## src/rtl/fetch_stage.sv

```systemverilog
// Instruction fetch stage: PC register, 2-entry {PC, Inst} queue and FETCH/DROP
// request control. Optional macro FETCH_PERF_EN adds the FetchCount push counter.
module fetch_stage #(
    parameter logic [31:0] RESET_PC = 32'h0000_0000
) (
    input  logic        clk,
    input  logic        Reset,
    input  logic        StallF,
    input  logic        Redirect,
    input  logic [31:0] RedirectPC,
    output logic        ImemReq,
    output logic [31:0] ImemAddr,
    input  logic        ImemAck,
    input  logic [31:0] ImemData,
    output logic [31:0] Inst_out,
    output logic [31:0] PC_out,
    output logic        Valid_out,
    output logic        Busy
`ifdef FETCH_PERF_EN
    ,
    output logic [31:0] FetchCount
`endif
);

    typedef enum logic [0:0] {
        S_FETCH = 1'b0,
        S_DROP  = 1'b1
    } state_t;

    state_t      state_q, state_d;
    logic [31:0] pc_q, pc_d;
    logic [31:0] drop_addr_q, drop_addr_d;
    logic [1:0]  cnt_q, cnt_d;
    logic [63:0] e0_q, e0_d;
    logic [63:0] e1_q, e1_d;
    logic        push_s;
    logic        pop_s;

    // Request and head-of-queue outputs derived from registered state
    always_comb begin
        ImemReq  = 1'b0;
        ImemAddr = pc_q;
        Busy     = 1'b0;
        case (state_q)
            S_FETCH: begin
                ImemReq  = (cnt_q != 2'd2);
                ImemAddr = pc_q;
                Busy     = 1'b0;
            end
            S_DROP: begin
                // The abandoned request must stay on the bus until it is acknowledged
                ImemReq  = 1'b1;
                ImemAddr = drop_addr_q;
                Busy     = 1'b1;
            end
            default: begin
                ImemReq  = 1'b0;
                ImemAddr = pc_q;
                Busy     = 1'b0;
            end
        endcase
        Valid_out = (cnt_q != 2'd0);
        if (Valid_out) begin
            Inst_out = e0_q[31:0];
            PC_out   = e0_q[63:32];
        end else begin
            Inst_out = 32'h0000_0000;
            PC_out   = 32'h0000_0000;
        end
    end

    // Next-state logic: redirect overrides push, pop and stall
    always_comb begin
        state_d     = state_q;
        pc_d        = pc_q;
        drop_addr_d = drop_addr_q;
        cnt_d       = cnt_q;
        e0_d        = e0_q;
        e1_d        = e1_q;
        push_s      = 1'b0;
        pop_s       = 1'b0;
        case (state_q)
            S_FETCH: begin
                if (Redirect) begin
                    cnt_d = 2'd0;
                    pc_d  = {RedirectPC[31:2], 2'b00};
                    if (ImemReq && !ImemAck) begin
                        state_d     = S_DROP;
                        drop_addr_d = pc_q;
                    end else begin
                        state_d = S_FETCH;
                    end
                end else begin
                    push_s = ImemReq && ImemAck;
                    pop_s  = (cnt_q != 2'd0) && !StallF;
                    if (push_s) begin
                        pc_d = pc_q + 32'd4;
                    end else begin
                        pc_d = pc_q;
                    end
                    case ({push_s, pop_s})
                        2'b10: begin
                            if (cnt_q == 2'd0) begin
                                e0_d  = {pc_q, ImemData};
                                cnt_d = 2'd1;
                            end else begin
                                e1_d  = {pc_q, ImemData};
                                cnt_d = 2'd2;
                            end
                        end
                        2'b01: begin
                            e0_d  = e1_q;
                            cnt_d = cnt_q - 2'd1;
                        end
                        2'b11: begin
                            // Only reachable at count 1: the new word replaces the head
                            e0_d  = {pc_q, ImemData};
                            cnt_d = 2'd1;
                        end
                        default: begin
                            cnt_d = cnt_q;
                        end
                    endcase
                end
            end
            S_DROP: begin
                cnt_d = 2'd0;
                if (Redirect) begin
                    pc_d = {RedirectPC[31:2], 2'b00};
                end else begin
                    pc_d = pc_q;
                end
                if (ImemAck) begin
                    state_d = S_FETCH;
                end else begin
                    state_d = S_DROP;
                end
            end
            default: begin
                state_d = S_FETCH;
                cnt_d   = 2'd0;
            end
        endcase
    end

    // State, PC and queue registers
    always_ff @(posedge clk or posedge Reset) begin
        if (Reset) begin
            state_q     <= S_FETCH;
            pc_q        <= RESET_PC;
            drop_addr_q <= 32'h0000_0000;
            cnt_q       <= 2'd0;
            e0_q        <= 64'h0;
            e1_q        <= 64'h0;
        end else begin
            state_q     <= state_d;
            pc_q        <= pc_d;
            drop_addr_q <= drop_addr_d;
            cnt_q       <= cnt_d;
            e0_q        <= e0_d;
            e1_q        <= e1_d;
        end
    end

`ifdef FETCH_PERF_EN
    logic [31:0] fetch_count_q, fetch_count_d;

    // Push counter, wraps naturally at 2^32
    always_comb begin
        if (push_s) begin
            fetch_count_d = fetch_count_q + 32'd1;
        end else begin
            fetch_count_d = fetch_count_q;
        end
    end

    // Push counter register
    always_ff @(posedge clk or posedge Reset) begin
        if (Reset) begin
            fetch_count_q <= 32'h0000_0000;
        end else begin
            fetch_count_q <= fetch_count_d;
        end
    end

    assign FetchCount = fetch_count_q;
`endif

endmodule

```

## config.mk

```make
export PLATFORM = asap7
export DESIGN_NAME = fetch_stage
export DESIGN_NICKNAME = d
export VERILOG_FILES = /design/src/rtl/fetch_stage.sv
export SDC_FILE = /design/constraint.sdc
export NUM_CORES = 1
export LEC_CHECK = 0
export ABC_CLOCK_PERIOD_IN_PS = 720
export BUFFER_PORTS_ARGS = -buffer_cell BUFx3_ASAP7_75t_R
export CAP_MARGIN = 40
export CORE_MARGIN = 1.2
export CORE_UTILIZATION = 50
export CORNER = BC
export DETAILED_ROUTE_END_ITERATION = 10
export PLACE_DENSITY = 0.72
export SYNTH_ARGS = -nofsm -noshare
export SYNTH_HDL_FRONTEND = slang
export SYNTH_SLANG_ARGS = --single-unit
```

## constraint.sdc

```tcl
# times in ps, capacitances in fF
create_clock -name clk -period 720 [get_ports clk]
set_input_delay 36 -clock clk [delete_from_list [all_inputs] [get_ports clk]]
set_output_delay 36 -clock clk [all_outputs]
set_load 0.5 [all_outputs]
```

==> results of run 1 <==
==> cell usage after synthesis (6+ instances only) <==
library cell and instances:
BUFx2 93, OR2x2 11, NOR2x1 41, DFFASRHQNx1 187, OR3x1 58, XOR2x2 6, AOI21x1 108, OAI21x1 10
OA21x2 89, AO32x1 6, AOI211x1 24, AND2x2 115, NAND2x1 59, BUFx3 8, INVx1 89, AO21x1 51
OR5x1 8, OR4x1 12, OA211x2 44
==> power breakdown <==
group	switching (uW)	internal (uW)	total, uW
logic	144	177	321
registers	72.7	472	544
clock network	149	170	319
==> through the flow <==
step / power, uW / cell area (sq um) / utilization, % / setup slack, ps / instances
6_report: 1184 / 186.6 / 62.12 / 319.3 / 1586
5_1_grt: 1220 / 186.6 / 62.12 / 299.4 / 1586
4_1_cts: 1187 / 186.6 / 62.09 / 312.0 / 1585
3_5_place_dp: 859.1 / 173.5 / 57.73 / 338.1 / 1442
3_3_place_gp: 851.2 / 171.0 / 56.92 / 310.9 / 1433
2_1_floorplan: 792.1 / 160.4 / - / 331.1 / 1241
==> worst min path at each step <==
stage	from	end	slack, ps	depth (start not counted)
floorplan	RedirectPC[29]	pc_q[29]	38	1
global placement	e0_q[24]	e0_q[24]	41	1
detailed placement	e0_q[22]	e0_q[22]	41	1
CTS	RedirectPC[10]	pc_q[10]	0.03	3
global route	RedirectPC[9]	pc_q[9]	0.4	3
finish	RedirectPC[9]	pc_q[9]	4	3
==> state kept, by name, indices dropped and copies added, names as in the netlist <==
name,cells
cnt_q,2
drop_addr_q,30
e0_q,62
e1_q,62
pc_q,30
state_q,1
==> per-layer routing <==
layer / GRT usage (%) / vias up / share of wire [%]
M5: 2.197 / 2 / 2.6
M7: 0 / - / 0
M6: 0 / 0 / 0
M2: 24.69 / 6298 / 37
M1: - / 4139 / -
M4: 3.255 / 95 / 11
M3: 21.42 / 763 / 49
==> area by class of cell <==
cell class	instances	area, sq um
Clock buffer	24	4.301
Clock inverter	8	0.7144
Fill cell	1620	113.8
Inverter	90	3.980
Multi-Input combinational cell	669	69.33
Sequential cell	187	70.89
Tap cell	128	3.732
Tie cell	191	8.354
Timing Repair Buffer	289	25.34
==> logic make-up after synthesis <==
family	after synthesis
other	2
buffers and inverters	194
AOI/OAI and AO/OA	348
xor gates and xnor gates	6
DFF	187
and+or+nand+nor	315
==> what timing repair did <==
item                      CTS  global route
gates resized for setup     0             0
hold buffers              111             1
hold endpoints to repair  110             1
==> worst max-delay path, stage by stage, from the launching register on <==
cell and delay (ps):
DFFASRHQNx1 60, AND2x2 72, INVx1 98, AND2x2 39, BUFx3 13
==> impl_metrics.json, run 1 <==
{
  "clk_latency_ps": 64,
  "tightest_slew_ps": 221.1,
  "drive_gt1_share_pct": 41.02,
  "ir_worst_vdd_mv": 2.211,
  "placementRows": 64,
  "crit_end": "PC_out[17]",
  "ys_seq_area_share_pct": 46.61,
  "cts.reportedPaths.clkPinSlew_ps": 14,
  "r2r_slack_ps": 339,
  "worstPathMaxFanout": 35,
  "power.density_nw_per_um2": 6345,
  "leakagePower_uw": 0.09702,
  "synthSimpleGateAreaFrac_pct": 18.60,
  "numCtsBuffers": 17,
  "rr_startpoint": "cnt_q[0]",
  "maxCapViolations": 0,
  "io_pins": 168,
  "timing.rr.end": "e1_q[52]",
  "min_period_over_period_pct": 55.65,
  "h-tree-depth": 4,
  "core_sq_um": 300.5,
  "arrival_ps": 365,
  "ctsLongestPathBuffers": 2,
  "ys_ff_latch": 187,
  "final_cell_mix": "DFFASRHQNx1, TIEHIx1, BUFx3",
  "syn_to_final_growth_pct": 22.72,
  "fin_worst_skew_ps": 4.378,
  "path_class": "flip-flop to output pin",
  "antenna_cells": 0,
  "synthTopCellsByArea": "DFFASRHQNx1, AOI21x1, AND2x2",
  "synth_fa_ha_area_share_pct": 0,
  "avgSynthCellArea_sq_um": 0.1446,
  "drt_first_pass_iters": 4,
  "initial_core_util_pct": 50.62,
  "cts_setup_buffers": 0,
  "rsz0062_at_grt": "false",
  "synth_compound_area_share_pct": 26.30,
  "grt_max_degree": 102,
  "yosysWarnings": 1,
  "start_kind": "flip-flop",
  "grt_pass1_wl_mm": 5.354,
  "via_per_inst": 7.123,
  "critPathRequiredTime_ps": 684,
  "crit_start": "cnt_q[0]",
  "slew_viol_final": 0,
  "wl_m2_mm": 1.246,
  "routed_wirelength_mm": 3.397,
  "post_drt_wl_per_cell_um": 2.142,
  "m3WireLength_mm": 1.671,
  "dieArea_sq_um": 393.6,
  "cts_tree": "done",
  "hold_class": "primary input to flip-flop",
  "vias": 11297,
  "synth_area_leader_cell": "DFFASRHQNx1",
  "overflow": 0,
  "die_h_um": 19.84,
  "clock-sinks": 187,
  "die_x_um": 19.84,
  "ys.flop_type": "DFFASRHQNx1",
  "dr_wl_m4_um": 390,
  "clock.fmax_mhz": 2496,
  "fin_setup_tns_ps": 0,
  "drtIter0Drc": 269,
  "max_slew_margin_pct": 30.90,
  "grt_pass1_vias": 10388,
  "worst_setup_path_end_kind": "output pin",
  "synth_cell_type_count": 35,
  "finalHoldViolations": 0,
  "synth_cells": 1052,
  "routabilityCongestion": 0.5429,
  "whs_ps": 3.608,
  "worst_r2r_path_depth": 5,
  "finalSetupViolCount": 0,
  "async_reset_ff_share_pct": 100.0,
  "synth_top_area_share_pct": 46.61,
  "status": "finished clean",
  "fin_nets": 1514,
  "cts-root-buf": "BUFx4",
  "period_minus_slack_ps": 400.7,
  "syn-cell-area_sq_um": 152.1,
  "synth_comb_area_leader": "compound AO/OA/AOI/OAI gates",
  "hpwl_mm": 2.214,
  "antenna_left": 0,
  "post_synth_xor_area_fraction_pct": 0.6327,
  "io_buffers": 161,
  "drc": 0,
  "grt_use_total_pct": 10.55
}
Note: power is estimated with default switching activity, not from simulation.
==> run 2, diff against run 1 <==
--- a/config.mk
+++ b/config.mk
@@ -5,7 +5,7 @@
 export SDC_FILE = /design/constraint.sdc
 export NUM_CORES = 1
 export LEC_CHECK = 0
-export ABC_CLOCK_PERIOD_IN_PS = 720
+export ABC_CLOCK_PERIOD_IN_PS = 370
 export BUFFER_PORTS_ARGS = -buffer_cell BUFx3_ASAP7_75t_R
 export CAP_MARGIN = 40
 export CORE_MARGIN = 1.2
==> constraint.sdc (replaced) <==
# times in ps, capacitances in fF
create_clock -name clk -period 370 [get_ports clk]
set_input_delay 18.5 -clock clk [delete_from_list [all_inputs] [get_ports clk]]
set_output_delay 18.5 -clock clk [all_outputs]
set_load 0.5 [all_outputs]
==> run 2 against run 1 <==
  * Non-clock buffer count grew 87
  * Sequential cell count stayed put
  * Cell area increased by 2.8%
  * Total power is 98% higher
  * Critical path type unchanged
  * Combinational power up 110%
  * Global-route usage increased by 0.14 points
  * Core utilization rose by 1.7 points
  * Clock skew is 0.79 ps higher
==> impl_metrics.json, run 2 (synthesis results as in run 1) <==
{
  "fin_setup_tns_ps": 0,
  "grt_pass1_vias": 10860,
  "start_kind": "flip-flop",
  "cts_tree": "done",
  "clock.fmax_mhz": 3335,
  "overflow": 0,
  "rsz0062_at_grt": "false",
  "leakagePower_uw": 0.1001,
  "grt_use_total_pct": 10.69,
  "antenna_cells": 0,
  "switching_share_pct": 30.71,
  "fin_nets": 1601,
  "h-tree-depth": 4,
  "antenna_left": 0,
  "worst_setup_path_end_kind": "output pin",
  "cts-root-buf": "BUFx4",
  "timing.rr.end": "e0_q[28]",
  "hpwl_mm": 2.236,
  "switchingPower_uw": 721.6,
  "grt_max_degree": 71,
  "tightest_slew_ps": 132.8,
  "finalHoldViolations": 0,
  "pwr-share-comb_pct": 28.3,
  "worstPathMaxFanout": 34,
  "fin_worst_skew_ps": 5.166,
  "ctsLongestPathBuffers": 2,
  "period_minus_slack_ps": 299.9,
  "die_x_um": 19.84,
  "numCtsBuffers": 17,
  "intPower_uw": 1628,
  "syn_to_final_growth_pct": 26.13,
  "routabilityCongestion": 0.5477,
  "arrival_ps": 281,
  "fillCellCount": 1556,
  "ir_worst_vdd_mv": 4.252,
  "cts.reportedPaths.clkPinSlew_ps": 14,
  "r2r_slack_ps": 75,
  "final_cell_mix": "BUFx2, DFFASRHQNx1, TIEHIx1",
  "hold_class": "primary input to asynchronous set/reset pin",
  "clk_latency_ps": 65,
  "die_h_um": 19.84,
  "top_regs": "e0_q: 62 flops, e1_q: 62 flops",
  "rr_startpoint": "cnt_q[0]",
  "pwr-share-clk_pct": 26.5,
  "min_period_over_period_pct": 81.05,
  "grt_pass1_wl_mm": 5.503,
  "max_slew_margin_pct": 58.50,
  "post_drt_wl_per_cell_um": 2.047,
  "initial_core_util_pct": 50.62,
  "maxCapViolations": 0,
  "power.density_nw_per_um2": 12250,
  "drive_gt1_share_pct": 44.30,
  "routed_wirelength_mm": 3.423,
  "mostFrequentLayoutCell": "BUFx2",
  "path_class": "flip-flop to output pin",
  "worst_r2r_path_depth": 6,
  "dieArea_sq_um": 393.6,
  "placementRows": 64,
  "seq_power_share_pct": 45.1,
  "drc": 0,
  "cts_resized": 0,
  "whs_ps": 1.630,
  "drt_first_pass_iters": 4,
  "vias": 11622,
  "via_per_inst": 6.951,
  "slew_viol_final": 0,
  "clock-sinks": 187,
  "critPathRequiredTime_ps": 352,
  "status": "finished clean",
  "finalSetupViolCount": 0,
  "io_pins": 168,
  "drtIter0Drc": 342,
  "core_sq_um": 300.5,
  "io_buffers": 161
}
==> run 2: final cells by class <==
class                   count  area (sq um)  area share, %
repair buffers            376         30.49          15.89
well taps                 128         3.732          1.946
clock inverters             9        0.7436         0.3876
tie cells                 191         8.354          4.355
flip-flops and latches    187         70.89          36.95
clock buffers              22         4.301          2.242
multi-input cells         669         69.33          36.14
inverters                  90         3.995          2.083
==> run 2: how the worst max path moves through the flow <==
stage	start	end	slack, ps	cells after the start
detailed placement	state_q	drop_addr_q[13]	102	6
floorplan	pc_q[3]	pc_q[27]	140	8
global route	cnt_q[0]	PC_out[21]	59	6
CTS	cnt_q[0]	PC_out[18]	63	6
finish	cnt_q[0]	PC_out[22]	70	6
global placement	state_q	e0_q[1]	78	5
==> run 2: routing by layer <==
layer / vias to the layer above / global-route usage [%] / wire length, um
M4: 93 / 2.576 / 359
M3: 778 / 22.18 / 1716
M1: 4312 / - / -
M6: 0 / 0 / 0
M2: 6439 / 25.43 / 1267
M7: - / 0 / 0
M5: 0 / 1.863 / 79
==> run 2: worst max-delay path, cell delays in order, from the launching register on <==
cell and delay (ps):
DFFASRHQNx1 61, AND2x2 26, BUFx3 34, INVx1 22, BUFx3 34, AND2x2 23
BUFx3 12
==> run 2: timing repair <==
item | 4_1_cts | 5_1_grt
hold buffers | 192 | 1
setup buffers | 0 | 0
hold endpoints to repair | 154 | 1
==> run 2: through the flow <==
stage	util, %	std cells	power (uW)	worst slack (ps)	instance area [sq um]
2_1_floorplan	-	1241	1534	140.1	160.4
3_3_place_gp	57.39	1446	1657	78.26	172.4
3_5_place_dp	57.48	1448	1667	102.2	172.7
4_1_cts	63.82	1671	2353	63.03	191.8
5_1_grt	63.84	1672	2419	58.67	191.8
6_report	63.84	1672	2350	70.13	191.8
==> run 2: power groups by stage <==
stage               registers [uW]  logic (uW)  clock network [uW]
floorplan                     1050         487                   0
global placement              1070         584                   0
detailed placement            1080         590                   0
CTS                           1060         666                 626
global route                  1070         701                 648
finish                        1060         666                 623
==> run 3, diff against run 2 <==
--- a/config.mk
+++ b/config.mk
@@ -5,14 +5,14 @@
 export SDC_FILE = /design/constraint.sdc
 export NUM_CORES = 1
 export LEC_CHECK = 0
-export ABC_CLOCK_PERIOD_IN_PS = 370
+export ABC_CLOCK_PERIOD_IN_PS = 251
 export BUFFER_PORTS_ARGS = -buffer_cell BUFx3_ASAP7_75t_R
 export CAP_MARGIN = 40
 export CORE_MARGIN = 1.2
 export CORE_UTILIZATION = 50
 export CORNER = BC
 export DETAILED_ROUTE_END_ITERATION = 10
-export PLACE_DENSITY = 0.72
+export PLACE_DENSITY = 0.74
 export SYNTH_ARGS = -nofsm -noshare
 export SYNTH_HDL_FRONTEND = slang
 export SYNTH_SLANG_ARGS = --single-unit
==> constraint.sdc (replaced) <==
# times in ps, capacitances in fF
create_clock -name clk -period 251 [get_ports clk]
set_input_delay 12.55 -clock clk [delete_from_list [all_inputs] [get_ports clk]]
set_output_delay 12.55 -clock clk [all_outputs]
set_load 0.5 [all_outputs]
==> run 3 against run 2 <==
  * Critical endpoint is now Inst_out[2]
  * Total power grew 51%
  * Highest routed layer unchanged
  * Clock power grew 51%
  * Wire length is 2.0% higher
  * Cell count is 5.4% higher
==> impl_metrics.json, run 3 (synthesis results as in run 1) <==
{
  "status": "finished clean",
  "critPathRequiredTime_ps": 238,
  "die_h_um": 19.84,
  "overflow": 0,
  "final_cell_mix": "BUFx2, BUFx3, DFFASRHQNx1, TIEHIx1, AND2x2",
  "worst_slack_ps": 2.681,
  "drive_gt1_share_pct": 47.43,
  "numCtsBuffers": 17,
  "switchingPower_uw": 1096,
  "worst_r2r_path_depth": 6,
  "crit_end": "Inst_out[2]",
  "die_x_um": 19.84,
  "worst_setup_path_end_kind": "output pin",
  "grt_pass1_wl_mm": 5.568,
  "pwr-share-clk_pct": 26.6,
  "hold_class": "primary input to flip-flop",
  "cts-root-buf": "BUFx4",
  "io_buffers": 161,
  "via_per_inst": 6.830,
  "worstPathMaxFanout": 33,
  "arrival_ps": 236,
  "grt_pass1_vias": 10997,
  "syn_to_final_growth_pct": 31.19,
  "vias": 12035,
  "fin_setup_tns_ps": 0,
  "routabilityCongestion": 0.5372,
  "dieArea_sq_um": 393.6,
  "mostFrequentLayoutCell": "BUFx2",
  "seq_power_share_pct": 43.2,
  "crit_chain": "AND2x2, BUFx4, NOR2x1, BUFx3",
  "slowest_stage": "DFFASRHQNx1",
  "path_class": "flip-flop to output pin",
  "finalSetupViolCount": 0,
  "instances_no_fill": 1762,
  "io_pins": 168,
  "grt_use_total_pct": 10.86,
  "antenna_cells": 0,
  "core_sq_um": 300.5,
  "fin_worst_skew_ps": 5.568,
  "drc": 0,
  "rr_startpoint": "pc_q[6]",
  "min_period_over_period_pct": 98.93,
  "multi_input_area_sq_um": 69.34,
  "leakagePower_uw": 0.1057,
  "switching_share_pct": 30.97,
  "period_minus_slack_ps": 248.3,
  "dpl_worst_slack_ps": 19.76,
  "clock.fmax_mhz": 4027,
  "max_slew_margin_pct": 60.73,
  "final_area_sq_um": 199.5,
  "clk_latency_ps": 65,
  "register_area_sq_um": 70.89,
  "maxCapViolations": 0,
  "ir_worst_vdd_mv": 5.403,
  "dp_cells": 1478,
  "initial_core_util_pct": 50.62,
  "fillCellCount": 1514,
  "post-route-util_pct": 66.40,
  "crit_start": "cnt_q[1]",
  "drt_first_pass_iters": 4,
  "power.density_nw_per_um2": 17740,
  "slew_viol_final": 0,
  "placementRows": 64,
  "clock-sinks": 187,
  "r2r_slack_ps": 9,
  "placed_area_sq_um": 175.4,
  "post_drt_wl_per_cell_um": 1.982,
  "ctsLongestPathBuffers": 2,
  "cpPeakStageDelay_ps": 54,
  "top_regs": "e0_q: 62 flops, e1_q: 62 flops",
  "cts.reportedPaths.clkPinSlew_ps": 13,
  "start_kind": "flip-flop",
  "finalHoldViolations": 0,
  "drtIter0Drc": 280,
  "routed_wirelength_mm": 3.493,
  "antenna_left": 0,
  "grt_max_degree": 61,
  "hpwl_mm": 2.311,
  "rsz0062_at_grt": "false",
  "cts_tree": "done",
  "pwr-share-comb_pct": 30.2,
  "tightest_slew_ps": 125.7,
  "h-tree-depth": 4,
  "intPower_uw": 2443,
  "timing.rr.end": "pc_q[28]",
  "fin_nets": 1690
}
-- run 3: changes by cell type in the layout (fill, tap and decap cells not counted), moves of 2 or more --
cell,change
BUFx2,+58
BUFx3,+28
BUFx8,-2
INVx4,-3
INVx5,+4
-- run 3: how the worst min path moves through the flow --
| stage | startpoint | endpoint | slack [ps] | depth (start not counted) |
|---|---|---|---|---|
| after global routing | ImemAck | cnt_q[0] | 2 | 5 |
| after floorplan | RedirectPC[29] | pc_q[29] | 14 | 1 |
| final | RedirectPC[10] | pc_q[10] | 4 | 5 |
| after global placement | RedirectPC[31] | pc_q[31] | 25 | 2 |
| after CTS | RedirectPC[10] | pc_q[10] | 0.2 | 5 |
| after detailed placement | RedirectPC[31] | pc_q[31] | 25 | 2 |
-- run 3: power groups by stage --
stage | clock network, uW | logic, uW | registers [uW]
floorplan | 0 | 718 | 1540
global placement | 0 | 921 | 1550
detailed placement | 0 | 928 | 1550
CTS | 946 | 1060 | 1530
global route | 976 | 1120 | 1540
finish | 942 | 1070 | 1530
-- run 3: final cells by class --
cell class,count,area share (%)
Sequential cell,187,35.53
Clock buffer,22,2.134
Tie cell,191,4.187
Multi-Input combinational cell,669,34.76
Tap cell,128,1.871
Clock inverter,10,0.5846
Timing Repair Buffer,465,18.93
Inverter,90,2.002
-- run 3: timing repair --
action	CTS	global route
hold endpoints to repair	154	0
hold buffers	250	0
endpoints found under the setup margin	7	51
setup buffers	0	1
resized for setup	2	3
gates cloned	0	0
-- run 3: layer usage --
layer	wire length [um]	up-vias	share of wire, %	GRT usage, %
M7	0	-	0	0
M4	404	92	12	2.925
M2	1241	6654	36	25.35
M1	-	4491	-	-
M5	73	0	2.1	1.801
M3	1773	798	51	22.78
M6	0	0	0	0
-- run 3: per-stage QoR --
stage	total power, uW	hold WS (ps)
2_1_floorplan	2261	14.19
3_3_place_gp	2469	25.37
3_5_place_dp	2481	25.48
4_1_cts	3537	0.1626
5_1_grt	3641	1.999
6_report	3540	3.590
-- run 3: worst max-delay path: cells and delay by family (launching register included) --
family / cells / cell delay [ps]
DFF: 1 / 54
and+or+nand+nor: 2 / 44
buffers and inverters: 2 / 47
